`src/rtl/seg7_stat_display_pkg.sv`:
```
// Shared constants for the eight-digit statistics display: source selects
// and active-low seven-segment patterns.
package seg7_pkg;

  typedef enum logic [2:0] {
    SEL_SYSCALL = 3'd0,
    SEL_ALL     = 3'd1,
    SEL_BRANCH  = 3'd2,
    SEL_SUC     = 3'd3,
    SEL_JUMP    = 3'd4
  } sel_e;

  localparam logic [7:0] SEG_BLANK = 8'hFF;

  // Entry n is the active-low pattern for hex digit n; dp (bit 7) stays off.
  localparam logic [15:0][7:0] SEG_LUT = {
    8'h8E, 8'h86, 8'hA1, 8'hC6, 8'h83, 8'h88, 8'h90, 8'h80,
    8'hF8, 8'h82, 8'h92, 8'h99, 8'hB0, 8'hA4, 8'hF9, 8'hC0
  };

endpackage

```
`src/rtl/seg7_stat_display_hex_to_seg7.sv`:
```
// Combinational hex nibble to active-low seven-segment pattern.
module hex_to_seg7
  import seg7_pkg::*;
(
  input  logic [3:0] i_hex,
  output logic [7:0] o_seg
);

  assign o_seg = SEG_LUT[i_hex];

endmodule

```
`src/rtl/seg7_stat_display.sv`:
```
// Eight-digit multiplexed hex display of the CPU syscall register or one of
// the statistics counters, frozen per frame so every digit shows one value.
module seg7_stat_display
  import seg7_pkg::*;
#(
  parameter int unsigned REFRESH_DIV = 100000,
  parameter bit          BLANK_LZ    = 1'b0
) (
  input  logic        clk,
  input  logic        rst,
  input  logic [2:0]  sel,
  input  logic [31:0] syscall_out,
  input  logic [31:0] t_all,
  input  logic [31:0] t_branch,
  input  logic [31:0] t_suc,
  input  logic [31:0] t_jump,
  output logic [7:0]  SEG,
  output logic [7:0]  AN
);

  localparam int unsigned     PW   = (REFRESH_DIV > 2) ? $clog2(REFRESH_DIV) : 1;
  localparam logic [PW-1:0]   PMAX = PW'(REFRESH_DIV - 1);

  logic [PW-1:0] r_pcnt;
  logic [2:0]    r_idx;
  logic [31:0]   r_snap;
  logic          r_snap_blank;
  logic [7:0]    r_nz;
  logic [2:0]    r_sel_q;
  logic          r_load_pend;

  logic          w_tick;
  logic          w_load;
  logic [31:0]   w_src;
  logic          w_src_blank;
  logic [7:0]    w_nz;
  logic [3:0]    w_nib;
  logic [7:0]    w_seg;
  logic          w_suppress;

  assign w_tick = (r_pcnt == PMAX);
  assign w_load = (w_tick && (r_idx == 3'd7)) || (sel != r_sel_q) || r_load_pend;

  always_comb begin
    w_src       = '0;
    w_src_blank = 1'b0;
    case (sel)
      SEL_SYSCALL: w_src = syscall_out;
      SEL_ALL:     w_src = t_all;
      SEL_BRANCH:  w_src = t_branch;
      SEL_SUC:     w_src = t_suc;
      SEL_JUMP:    w_src = t_jump;
      default:     w_src_blank = 1'b1;
    endcase
  end

  // Bit i: some nibble at position >= i is nonzero.
  always_comb begin
    w_nz = '0;
    for (int unsigned i = 0; i < 8; i++) begin
      w_nz[i] = |(w_src >> (4 * i));
    end
  end

  // The prescaler idles during the post-reset load cycle so the first digit,
  // like every other, is shown for the full REFRESH_DIV cycles.
  always_ff @(posedge clk) begin
    if (rst) begin
      r_pcnt       <= '0;
      r_idx        <= '0;
      r_snap       <= '0;
      r_snap_blank <= 1'b1;
      r_nz         <= '0;
      r_sel_q      <= '0;
      r_load_pend  <= 1'b1;
    end else begin
      r_sel_q <= sel;
      if (!r_load_pend) begin
        r_pcnt <= w_tick ? '0 : r_pcnt + 1'b1;
        if (w_tick) r_idx <= r_idx + 3'd1;
      end
      if (w_load) begin
        r_snap       <= w_src;
        r_snap_blank <= w_src_blank;
        r_nz         <= w_nz;
        r_load_pend  <= 1'b0;
      end
    end
  end

  assign w_nib      = r_snap[{r_idx, 2'b00} +: 4];
  assign w_suppress = r_snap_blank || (BLANK_LZ && (r_idx != 3'd0) && !r_nz[r_idx]);

  hex_to_seg7 u_hex (
    .i_hex (w_nib),
    .o_seg (w_seg)
  );

  always_ff @(posedge clk) begin
    if (rst || w_suppress) begin
      SEG <= SEG_BLANK;
      AN  <= '1;
    end else begin
      SEG <= w_seg;
      AN  <= ~(8'd1 << r_idx);
    end
  end

endmodule

```
`config.mk`:
```
export PLATFORM = ihp-sg13g2
export DESIGN_NAME = seg7_stat_display
export DESIGN_NICKNAME = d
export VERILOG_FILES = /design/src/rtl/seg7_stat_display_pkg.sv /design/src/rtl/seg7_stat_display_hex_to_seg7.sv /design/src/rtl/seg7_stat_display.sv
export SDC_FILE = /design/constraint.sdc
export NUM_CORES = 1
export LEC_CHECK = 0
export BUFFER_PORTS_ARGS = -buffer_cell sg13g2_buf_2
export CORE_MARGIN = 20
export CORE_UTILIZATION = 40
export DETAILED_ROUTE_END_ITERATION = 10
export GPL_ROUTABILITY_DRIVEN = 0
export PLACE_DENSITY = 0.72
export SETUP_SLACK_MARGIN = 0.15
export SLEW_MARGIN = 20
export SYNTH_ARGS = -nofsm -noshare
export SYNTH_HDL_FRONTEND = slang
export SYNTH_SLANG_ARGS = --single-unit
```
`constraint.sdc`:
```
create_clock -name clk -period 3.2 [get_ports clk]
set_input_delay 0.48 -clock clk [delete_from_list [all_inputs] [get_ports clk]]
set_output_delay 0.48 -clock clk [all_outputs]
set_load 0.01 [all_outputs]
```
==> impl_metrics.json, run 1 <==
{
  "place_area_sq_um": 10700,
  "p_leak_nw": 670,
  "grt_overflow": 0,
  "ctsResizeCount": 0,
  "end_kind": "register",
  "cap_violations": 0,
  "rsz0062_at_grt": "no",
  "dr.first_iter.drc_count": 220,
  "synth.cell_area_sq_um": 8810,
  "antenna_left": 0,
  "setup_violations": 0,
  "ctsHtreeMaxLevel": 4,
  "path_clk_slew_ns": 0.03,
  "post-route-cell-area_sq_um": 11400,
  "num_rows": 38,
  "antenna_found_initial": 0,
  "slew_headroom_pct": 87.5,
  "synthFlopType": "dfrbpq_1",
  "fin_ws_ns": 1.30,
  "violations": "max-fanout violations",
  "die_h_um": 188,
  "cts_buffers": 17,
  "pwr-share-comb_pct": 10.5,
  "dr.pass1.iters": 4,
  "dp_hpwl_mm": 17.8,
  "fin_skew_ns": 0.00438,
  "synth-seq-cells": 72,
  "drc": 0,
  "cts_tree": "done",
  "instances_no_fill": 841,
  "path_max_fanout": 8,
  "critical_path_required_ns": 3.36,
  "period_share_pct": 59.2,
  "syn_to_final_growth_pct": 29.9,
  "status": "finished, violations left",
  "worst_slew_pin_slew_ns": 0.314,
  "grt_max_degree": 17,
  "dr_total_vias": 4684,
  "clockRootBuffer": "buf_8",
  "ios": 181,
  "ir_worst_vdd_mv": 9.41,
  "synth_cell_types": 37,
  "arrival_ns": 2.05,
  "initial_core_util_pct": 41.5,
  "min_path_type": "register to register",
  "switching_power_mw": 0.462,
  "core_sq_um": 21200,
  "io_buffers": 179,
  "fin_nets": 1000,
  "syn_avg_cell_area_sq_um": 15.6,
  "multiInputGateArea_sq_um": 4540,
  "layout-drive-gt1-share_pct": 24.9,
  "fmax_mhz": 528,
  "design_power_total_mw": 2.60,
  "p_per_area_nw_per_um2": 227,
  "grt_usage_pct": 8.11,
  "cp-start-kind": "input port",
  "regArea_sq_um": 3530,
  "finalWirelength_mm": 21.4,
  "dieArea_sq_um": 35500,
  "cts.sinks": 72,
  "fp.dieW_um": 188,
  "viasPerCell": 5.57,
  "drv_fanout": 1,
  "p_sw_share_pct": 17.8,
  "cts.hold.buffers_added": 0,
  "crit_type": "input port to register",
  "finalHoldViolCount": 0,
  "wl_per_cell_um": 25.5,
  "grt_pass1_vias": 5129,
  "ys_seq_area_share_pct": 40.0,
  "finalCriticalPeriod_ns": 1.90,
  "fill_cells": 1237,
  "finalSetupTns_ns": 0,
  "n_tap_cell": 0,
  "synth-warning-count": 1,
  "whs_ns": 0.312,
  "dp_slack_ns": 1.05,
  "placedCellCount": 816,
  "slew_violations": 0,
  "clock_latency_ns": 0.30,
  "post-route-util_pct": 53.9,
  "synthCells": 565,
  "clockBufferDepth": 2,
  "internal-power_mw": 2.14,
  "antenna_cells": 0,
  "seqPwrFrac_pct": 48.6,
  "grt_first_pass_wirelength_mm": 32.6,
  "p_clk_share_pct": 41.0,
  "post-cts-setup-buffers": 0
}
## synthesized netlist by cell type, types with 4 or more instances
| library cell | number | area (sq um) |
|---|---|---|
| a22oi_1 | 50 | 542 |
| nand3_1 | 21 | 191 |
| buf_2 | 9 | 81.6 |
| a221oi_1 | 10 | 145 |
| nor2b_1 | 24 | 218 |
| nor2_1 | 103 | 748 |
| xnor2_1 | 8 | 116 |
| and2_1 | 5 | 45.4 |
| buf_1 | 26 | 189 |
| nand2_1 | 23 | 167 |
| nand4_1 | 9 | 98.0 |
| mux4_1 | 4 | 152 |
| mux2_1 | 36 | 653 |
| nand3b_1 | 5 | 63.5 |
| buf_4 | 7 | 102 |
| nor3_1 | 54 | 490 |
| xor2_1 | 15 | 218 |
| nand2b_1 | 5 | 45.4 |
| dfrbpq_1 | 72 | 3530 |
| buf_8 | 10 | 236 |
| inv_1 | 4 | 21.8 |
| a21oi_1 | 19 | 172 |
| o21ai_1 | 19 | 172 |
## registers in the layout (all words and copies together), names as in the netlist
register      count
AN                8
r_load_pend       1
r_snap_blank      1
r_pcnt           17
r_idx             3
r_sel_q           3
SEG               7
r_snap           32
## power by group through the flow
stage	registers, mW	clock network [mW]	logic, mW
4_1_cts	1.26	1.08	0.269
2_1_floorplan	1.27	0	0.171
3_5_place_dp	1.27	0	0.267
5_1_grt	1.27	1.12	0.301
3_3_place_gp	1.27	0	0.266
6_report	1.26	1.06	0.272
## path summary, 6_finish.rpt
path	slack [ns]	cells after the start	from	endpoint
max	1.30	11	sel[0]	r_snap[19]
min	0.31	2	r_snap[22]	r_snap[22]
max reg2reg	1.46	9	r_pcnt[0]	r_snap[14]
min reg2reg	0.31	2	r_snap[22]	r_snap[22]
## placed cells by master (no fill, tap or decap), types with 21 or more instances in the layout
cell type,count
tiehi,73
nor2b_1,24
mux2_1,36
buf_1,54
nor2_1,103
nand2_1,23
buf_2,179
dfrbpq_1,72
a22oi_1,50
nor3_1,54
nand3_1,21
## cell type report
class / instances / area share (%)
Clock inverter: 8 / 0.380
Multi-Input combinational cell: 432 / 39.7
Tie cell: 73 / 4.63
Clock buffer: 17 / 6.55
Sequential cell: 72 / 30.8
Inverter: 6 / 0.349
Timing Repair Buffer: 233 / 17.6
## worst max-delay path, cell delays in order
cell     delay, ns
buf_2         0.07
buf_1         0.16
buf_1         0.20
buf_1         0.21
buf_1         0.16
buf_1         0.22
and2_1        0.22
a22oi_1       0.11
nor2_1        0.07
nor3_1        0.05
nor3_1        0.10
## routing by layer
layer	vias up	share of wire [%]	track usage, %	routed length (um)
Metal5	-	0	0	0
Metal4	0	0.99	0.0251	213
Metal3	45	54	15.2	11500
Metal2	2102	45	17.3	9660
Metal1	2537	-	-	-
## logic make-up after synthesis
group	count (synthesis)	synth area share [%]
AOI/OAI and AO/OA	98	11.7
xor gates and xnor gates	23	3.79
buffers and inverters	60	8.38
DFF	72	40.0
muxes	40	9.14
other	1	0.0824
and+or+nand+nor	271	26.9
Note: power is estimated with default switching activity, not from simulation.
==> inputs of run 2 (changes only) <==
==> constraint.sdc (replaced) <==
create_clock -name clk -period 1.85 [get_ports clk]
set_input_delay 0.2775 -clock clk [delete_from_list [all_inputs] [get_ports clk]]
set_output_delay 0.2775 -clock clk [all_outputs]
set_load 0.01 [all_outputs]
==> run 2 against run 1 <==
The flow still finishes with violations (max-fanout violations). Count of clock-buffer cells in the layout is the same. Cell count grew 0.59%. Combinational power grew 73%. Utilization grew 0.23 points. Global-route usage grew 0.11 points. Clock power grew 74%. Wire length grew 1.3%. Highest routed layer unchanged.
==> impl_metrics.json, run 2 (synthesized netlist as in run 1, its figures left out) <==
{
  "dp_hpwl_mm": 18.2,
  "cts.sinks": 72,
  "regMostFlops": "r_snap",
  "wl_metal3_mm": 11.4,
  "core_sq_um": 21200,
  "drv_fanout": 1,
  "r2r-end": "SEG[6]",
  "dr.pass1.iters": 4,
  "reg2reg_depth": 8,
  "p_leak_nw": 672,
  "io_buffers": 179,
  "timing.rr.start": "r_idx[1]",
  "ir_worst_vdd_mv": 5.13,
  "grt_first_pass_wirelength_mm": 33.1,
  "placedCellCount": 821,
  "cts_buffers": 17,
  "multiInputGateArea_sq_um": 4540,
  "highest-signal-layer": "Metal4",
  "finalCriticalPeriod_ns": 1.51,
  "min_path_type": "input port to register",
  "grt_pass1_vias": 5101,
  "critical_path_required_ns": 2.02,
  "setup_violations": 0,
  "n_tap_cell": 0,
  "ctsResizeCount": 0,
  "wl_metal2_mm": 9.99,
  "crit_chain": "buf_1, buf_1, nand2_1, nand3_1, nand3_1, nor4_2, a21oi_1, o21ai_1",
  "num_rows": 38,
  "dr.first_iter.drc_count": 191,
  "dieArea_sq_um": 35500,
  "ios": 181,
  "period_share_pct": 81.7,
  "largest_reg_flops": 32,
  "design_power_total_mw": 4.50,
  "min_from": "sel[0]",
  "clock_latency_ns": 0.30,
  "status": "finished, violations left",
  "regArea_sq_um": 3530,
  "most-common-layout-cells": "buf_2, nor2_1, tiehi",
  "viasPerCell": 5.58,
  "fin_nets": 1005,
  "die_h_um": 188,
  "cts.hold.buffers_added": 0,
  "syn_to_final_growth_pct": 30.4,
  "whs_path_depth": 2,
  "worst_slew_pin_slew_ns": 0.382,
  "clockBufferDepth": 2,
  "post-cts-setup-buffers": 0,
  "grt_usage_pct": 8.22,
  "ctsHtreeMaxLevel": 4,
  "layout-drive-gt1-share_pct": 25.2,
  "wl_metal4_um": 327,
  "rsz0062_at_grt": "no",
  "antenna_found_initial": 0,
  "finalHoldViolCount": 0,
  "cp_slowest_cell": "dfrbpq_1",
  "ff2ff_setup_slack_ns": 0.34,
  "end_kind": "register",
  "initial_core_util_pct": 41.5,
  "antenna_cells": 0,
  "cp-start-kind": "register",
  "crit_type": "register to register",
  "grt_max_degree": 17,
  "slew_violations": 0,
  "fin_skew_ns": 0.0123,
  "finalWirelength_mm": 21.7,
  "cts_tree": "done",
  "grt_overflow": 0,
  "post-route-util_pct": 54.1,
  "top_regs": "r_snap (32), r_pcnt (17), AN (8)",
  "final_common_cell": "buf_2",
  "max_stage_delay_ns": 0.27,
  "instances_no_fill": 846,
  "fill_cells": 1227,
  "wl_per_cell_um": 25.6,
  "antenna_left": 0,
  "path_clk_slew_ns": 0.03,
  "slew_headroom_pct": 84.8,
  "finalSetupTns_ns": 0,
  "cap_violations": 0,
  "clockRootBuffer": "buf_8",
  "fp.dieW_um": 188,
  "violations": "max-fanout violations",
  "p_per_area_nw_per_um2": 391,
  "drc": 0,
  "arrival_ns": 1.68,
  "fmax_mhz": 661,
  "dr_total_vias": 4723,
  "min_to": "r_sel_q[0]",
  "path_max_fanout": 8
}
[run 2: cell types whose count changed in the layout (fill, tap and decap cells not counted), sizes merged]
| cell | delta |
|---|---|
| buf | +5 |
[run 2: how the worst max path moves through the flow]
| stage | slack [ns] | end | cells past startpoint | start |
|---|---|---|---|---|
| final | 0.34 | SEG[6] | 8 | r_idx[1] |
| after global routing | 0.17 | SEG[2] | 8 | r_idx[1] |
| after CTS | 0.34 | r_snap[9] | 8 | r_pcnt[0] |
| after detailed placement | 0.24 | r_snap[9] | 7 | sel[0] |
| after global placement | 0.34 | r_snap[12] | 7 | sel[0] |
| after floorplan | 0.63 | r_snap[30] | 6 | sel[0] |
[run 2: power by group]
group	internal (mW)	switching (mW)
logic	0.236	0.235
clock network	1.30	0.531
registers	2.16	0.0322
[run 2: worst max-delay path, delay by kind of cell (launching register included)]
kind | cells | cell delay (ns)
AOI/OAI and AO/OA | 2 | 0.17
buffers and inverters | 2 | 0.36
DFF | 1 | 0.27
and+or+nand+nor | 4 | 0.58
[run 2: area by class of cell]
class | instances | share of cell area (%)
Inverter | 6 | 0.347
Clock inverter | 8 | 0.379
Tie cell | 73 | 4.61
Timing Repair Buffer | 238 | 18.0
Multi-Input combinational cell | 432 | 39.5
Clock buffer | 17 | 6.52
Sequential cell | 72 | 30.7
[run 2: per-layer routing]
metal   GRT usage (%)  vias up
Metal3           15.3       52
Metal5              0        -
Metal2           17.8     2122
Metal4              0        0
Metal1              -     2549
[run 2: stage by stage]
step | setup WS (ns) | hold WS, ns | instance area (sq um)
final | 0.338 | 0.176 | 11500
after global routing | 0.169 | 0.143 | 11500
after CTS | 0.343 | 0.165 | 11500
after floorplan | 0.633 | 0.289 | 9340
after global placement | 0.338 | 0.301 | 10700
after detailed placement | 0.243 | 0.314 | 10700
==> inputs of run 3 (changes only) <==
--- a/config.mk
+++ b/config.mk
@@ -10,7 +10,7 @@
 export CORE_UTILIZATION = 40
 export DETAILED_ROUTE_END_ITERATION = 10
 export GPL_ROUTABILITY_DRIVEN = 0
-export PLACE_DENSITY = 0.72
+export PLACE_DENSITY = 0.75
 export SETUP_SLACK_MARGIN = 0.15
 export SLEW_MARGIN = 20
 export SYNTH_ARGS = -nofsm -noshare
==> constraint.sdc (replaced) <==
create_clock -name clk -period 1.3 [get_ports clk]
set_input_delay 0.195 -clock clk [delete_from_list [all_inputs] [get_ports clk]]
set_output_delay 0.195 -clock clk [all_outputs]
set_load 0.01 [all_outputs]
==> run 3 against run 2 <==
The run still ends with max-fanout violations unresolved. Clock skew grew 0.00078 ns. Design area grew 14%. Utilization grew 7.3 points. Hold slack lost 0.040 ns. Clock power grew 46%. Largest power group unchanged. Highest routed layer unchanged.
==> impl_metrics.json, run 3 (synthesized netlist as in run 1, its figures left out) <==
{
  "cts_buffers": 17,
  "clockBufferDepth": 2,
  "largest_reg_flops": 32,
  "clockRootBuffer": "buf_8",
  "timing.rr.start": "r_pcnt[0]",
  "antenna_left": 0,
  "crit_type": "register to register",
  "crit_start": "r_pcnt[0]",
  "path_clk_slew_ns": 0.03,
  "top_regs": "r_snap (32), r_pcnt (17), AN (8)",
  "syn_to_final_growth_pct": 48.1,
  "drv_fanout": 1,
  "most-common-layout-cells": "buf_2, buf_1, tiehi, nor2_1, dfrbpq_1",
  "p_sw_share_pct": 18.4,
  "cp-start-kind": "register",
  "grt_max_degree": 17,
  "die_h_um": 188,
  "period_share_pct": 98.7,
  "dp_hpwl_mm": 18.4,
  "violations": "max-fanout violations",
  "placedCellCount": 866,
  "regMostFlops": "r_snap",
  "setup_violations": 0,
  "critical_path_required_ns": 1.46,
  "antenna_cells": 0,
  "finalCriticalPeriod_ns": 1.28,
  "place_area_sq_um": 11300,
  "dr.first_iter.drc_count": 219,
  "ctsHtreeMaxLevel": 4,
  "grt_usage_pct": 8.66,
  "fp.dieW_um": 188,
  "viasPerCell": 5.47,
  "p_leak_nw": 615,
  "dr.pass1.iters": 4,
  "dieArea_sq_um": 35500,
  "min_path_type": "input port to register",
  "instances_no_fill": 927,
  "rsz0062_at_grt": "yes",
  "finalHoldViolCount": 0,
  "antenna_found_initial": 0,
  "reg2reg_depth": 9,
  "arrival_ns": 1.44,
  "seqPwrFrac_pct": 46.8,
  "ir_worst_vdd_mv": 18.8,
  "core_sq_um": 21200,
  "worst_slew_pin_slew_ns": 0.271,
  "end_kind": "register",
  "fin_skew_ns": 0.0131,
  "internal-power_mw": 5.43,
  "drc": 0,
  "ff2ff_setup_slack_ns": 0.02,
  "cts_tree": "done",
  "grt_pass1_vias": 5368,
  "cap_violations": 0,
  "p_per_area_nw_per_um2": 510,
  "ios": 181,
  "pwr-share-comb_pct": 12.7,
  "finalWirelength_mm": 23.2,
  "status": "finished, violations left",
  "r2r-end": "r_snap[18]",
  "path_max_fanout": 6,
  "n_tap_cell": 0,
  "wl_per_cell_um": 25.1,
  "num_rows": 38,
  "grt_overflow": 0,
  "slew_violations": 0,
  "grt_first_pass_wirelength_mm": 35.2,
  "initial_core_util_pct": 41.5,
  "dr_total_vias": 5068,
  "cts.sinks": 72,
  "fin_nets": 1079,
  "layout-drive-gt1-share_pct": 38.8,
  "endpoint": "r_snap[18]",
  "io_buffers": 179,
  "fmax_mhz": 779,
  "slew_headroom_pct": 89.2,
  "final_common_cell": "buf_2",
  "switching_power_mw": 1.22,
  "p_clk_share_pct": 40.5,
  "wl_metal2_mm": 11.4,
  "post-route-cell-area_sq_um": 13100,
  "wl_metal4_um": 594,
  "fill_cells": 1085,
  "clock_latency_ns": 0.30,
  "wl_metal3_mm": 11.2
}
[run 3: cell types whose count changed in the layout (fill, tap and decap cells not counted), moves of 19 or more]
cell / previous run / this run
nor2_1: 103 / 73
buf_1: 55 / 90
buf_8: 1 / 20
buf_2: 182 / 201
nor2_2: 3 / 33
nor3_1: 54 / 13
nor3_2: 3 / 44
[run 3: critical path, stage by stage (launching register included)]
cell	delay [ns]
dfrbpq_1	0.18
nor2b_1	0.10
nand4_1	0.15
buf_1	0.11
nor4_2	0.13
nand2b_2	0.16
buf_8	0.10
buf_1	0.08
nor2_2	0.04
nor3_2	0.09
[run 3: cell type report]
type / count / area, sq um / area share [%]
clock buffers: 24 / 800 / 6.13
clock inverters: 8 / 43.5 / 0.334
inverters: 6 / 43.5 / 0.334
multi-input cells: 432 / 5030 / 38.5
flip-flops and latches: 72 / 3540 / 27.1
tie cells: 73 / 530 / 4.06
repair buffers: 312 / 3070 / 23.5
[run 3: metal layers]
layer / up-vias / global-route usage (%) / share of wire, %
Metal5: - / 0 / 0
Metal4: 0 / 0 / 2.6
Metal3: 99 / 15.0 / 48
Metal2: 2260 / 20.2 / 49
Metal1: 2709 / - / -
[run 3: worst min path at each step]
| stage | from | to | slack, ns | depth (start not counted) |
|---|---|---|---|---|
| after global placement | r_snap[7] | r_snap[7] | 0.30 | 2 |
| after global routing | rst | r_snap[18] | 0.15 | 2 |
| after detailed placement | r_snap[2] | r_snap[2] | 0.31 | 2 |
| after CTS | rst | r_snap[18] | 0.11 | 2 |
| final | rst | r_snap[31] | 0.14 | 2 |
| after floorplan | r_snap[27] | r_snap[27] | 0.29 | 2 |
[run 3: timing repair]
| action | CTS | global route |
|---|---|---|
| endpoints found under the setup margin | 52 | 53 |
| pin swaps | 57 | 39 |
| hold buffers | 0 | 0 |
| resized for setup | 79 | 51 |
| setup buffers | 17 | 12 |
[run 3: power groups by stage]
stage	Combinational (mW)	Sequential (mW)	Clock, mW
2_1_floorplan	0.421	3.12	0
3_3_place_gp	0.710	3.13	0
3_5_place_dp	0.719	3.13	0
4_1_cts	0.779	3.11	2.75
5_1_grt	0.921	3.12	2.84
6_report	0.844	3.12	2.69
[run 3: per-stage QoR]
step                      util [%]  hold slack, ns  TNS, ns  total power, mW  setup slack, ns
after floorplan                  -           0.289        0             3.54            0.146
after global placement        53.1           0.302  -0.0306             3.84          -0.0148
after detailed placement      53.1           0.308   -0.545             3.85          -0.0570
after CTS                     59.6           0.106        0             6.64           0.0526
after global routing          61.5           0.152    -2.12             6.88           -0.113
final                         61.5           0.136        0             6.66           0.0165
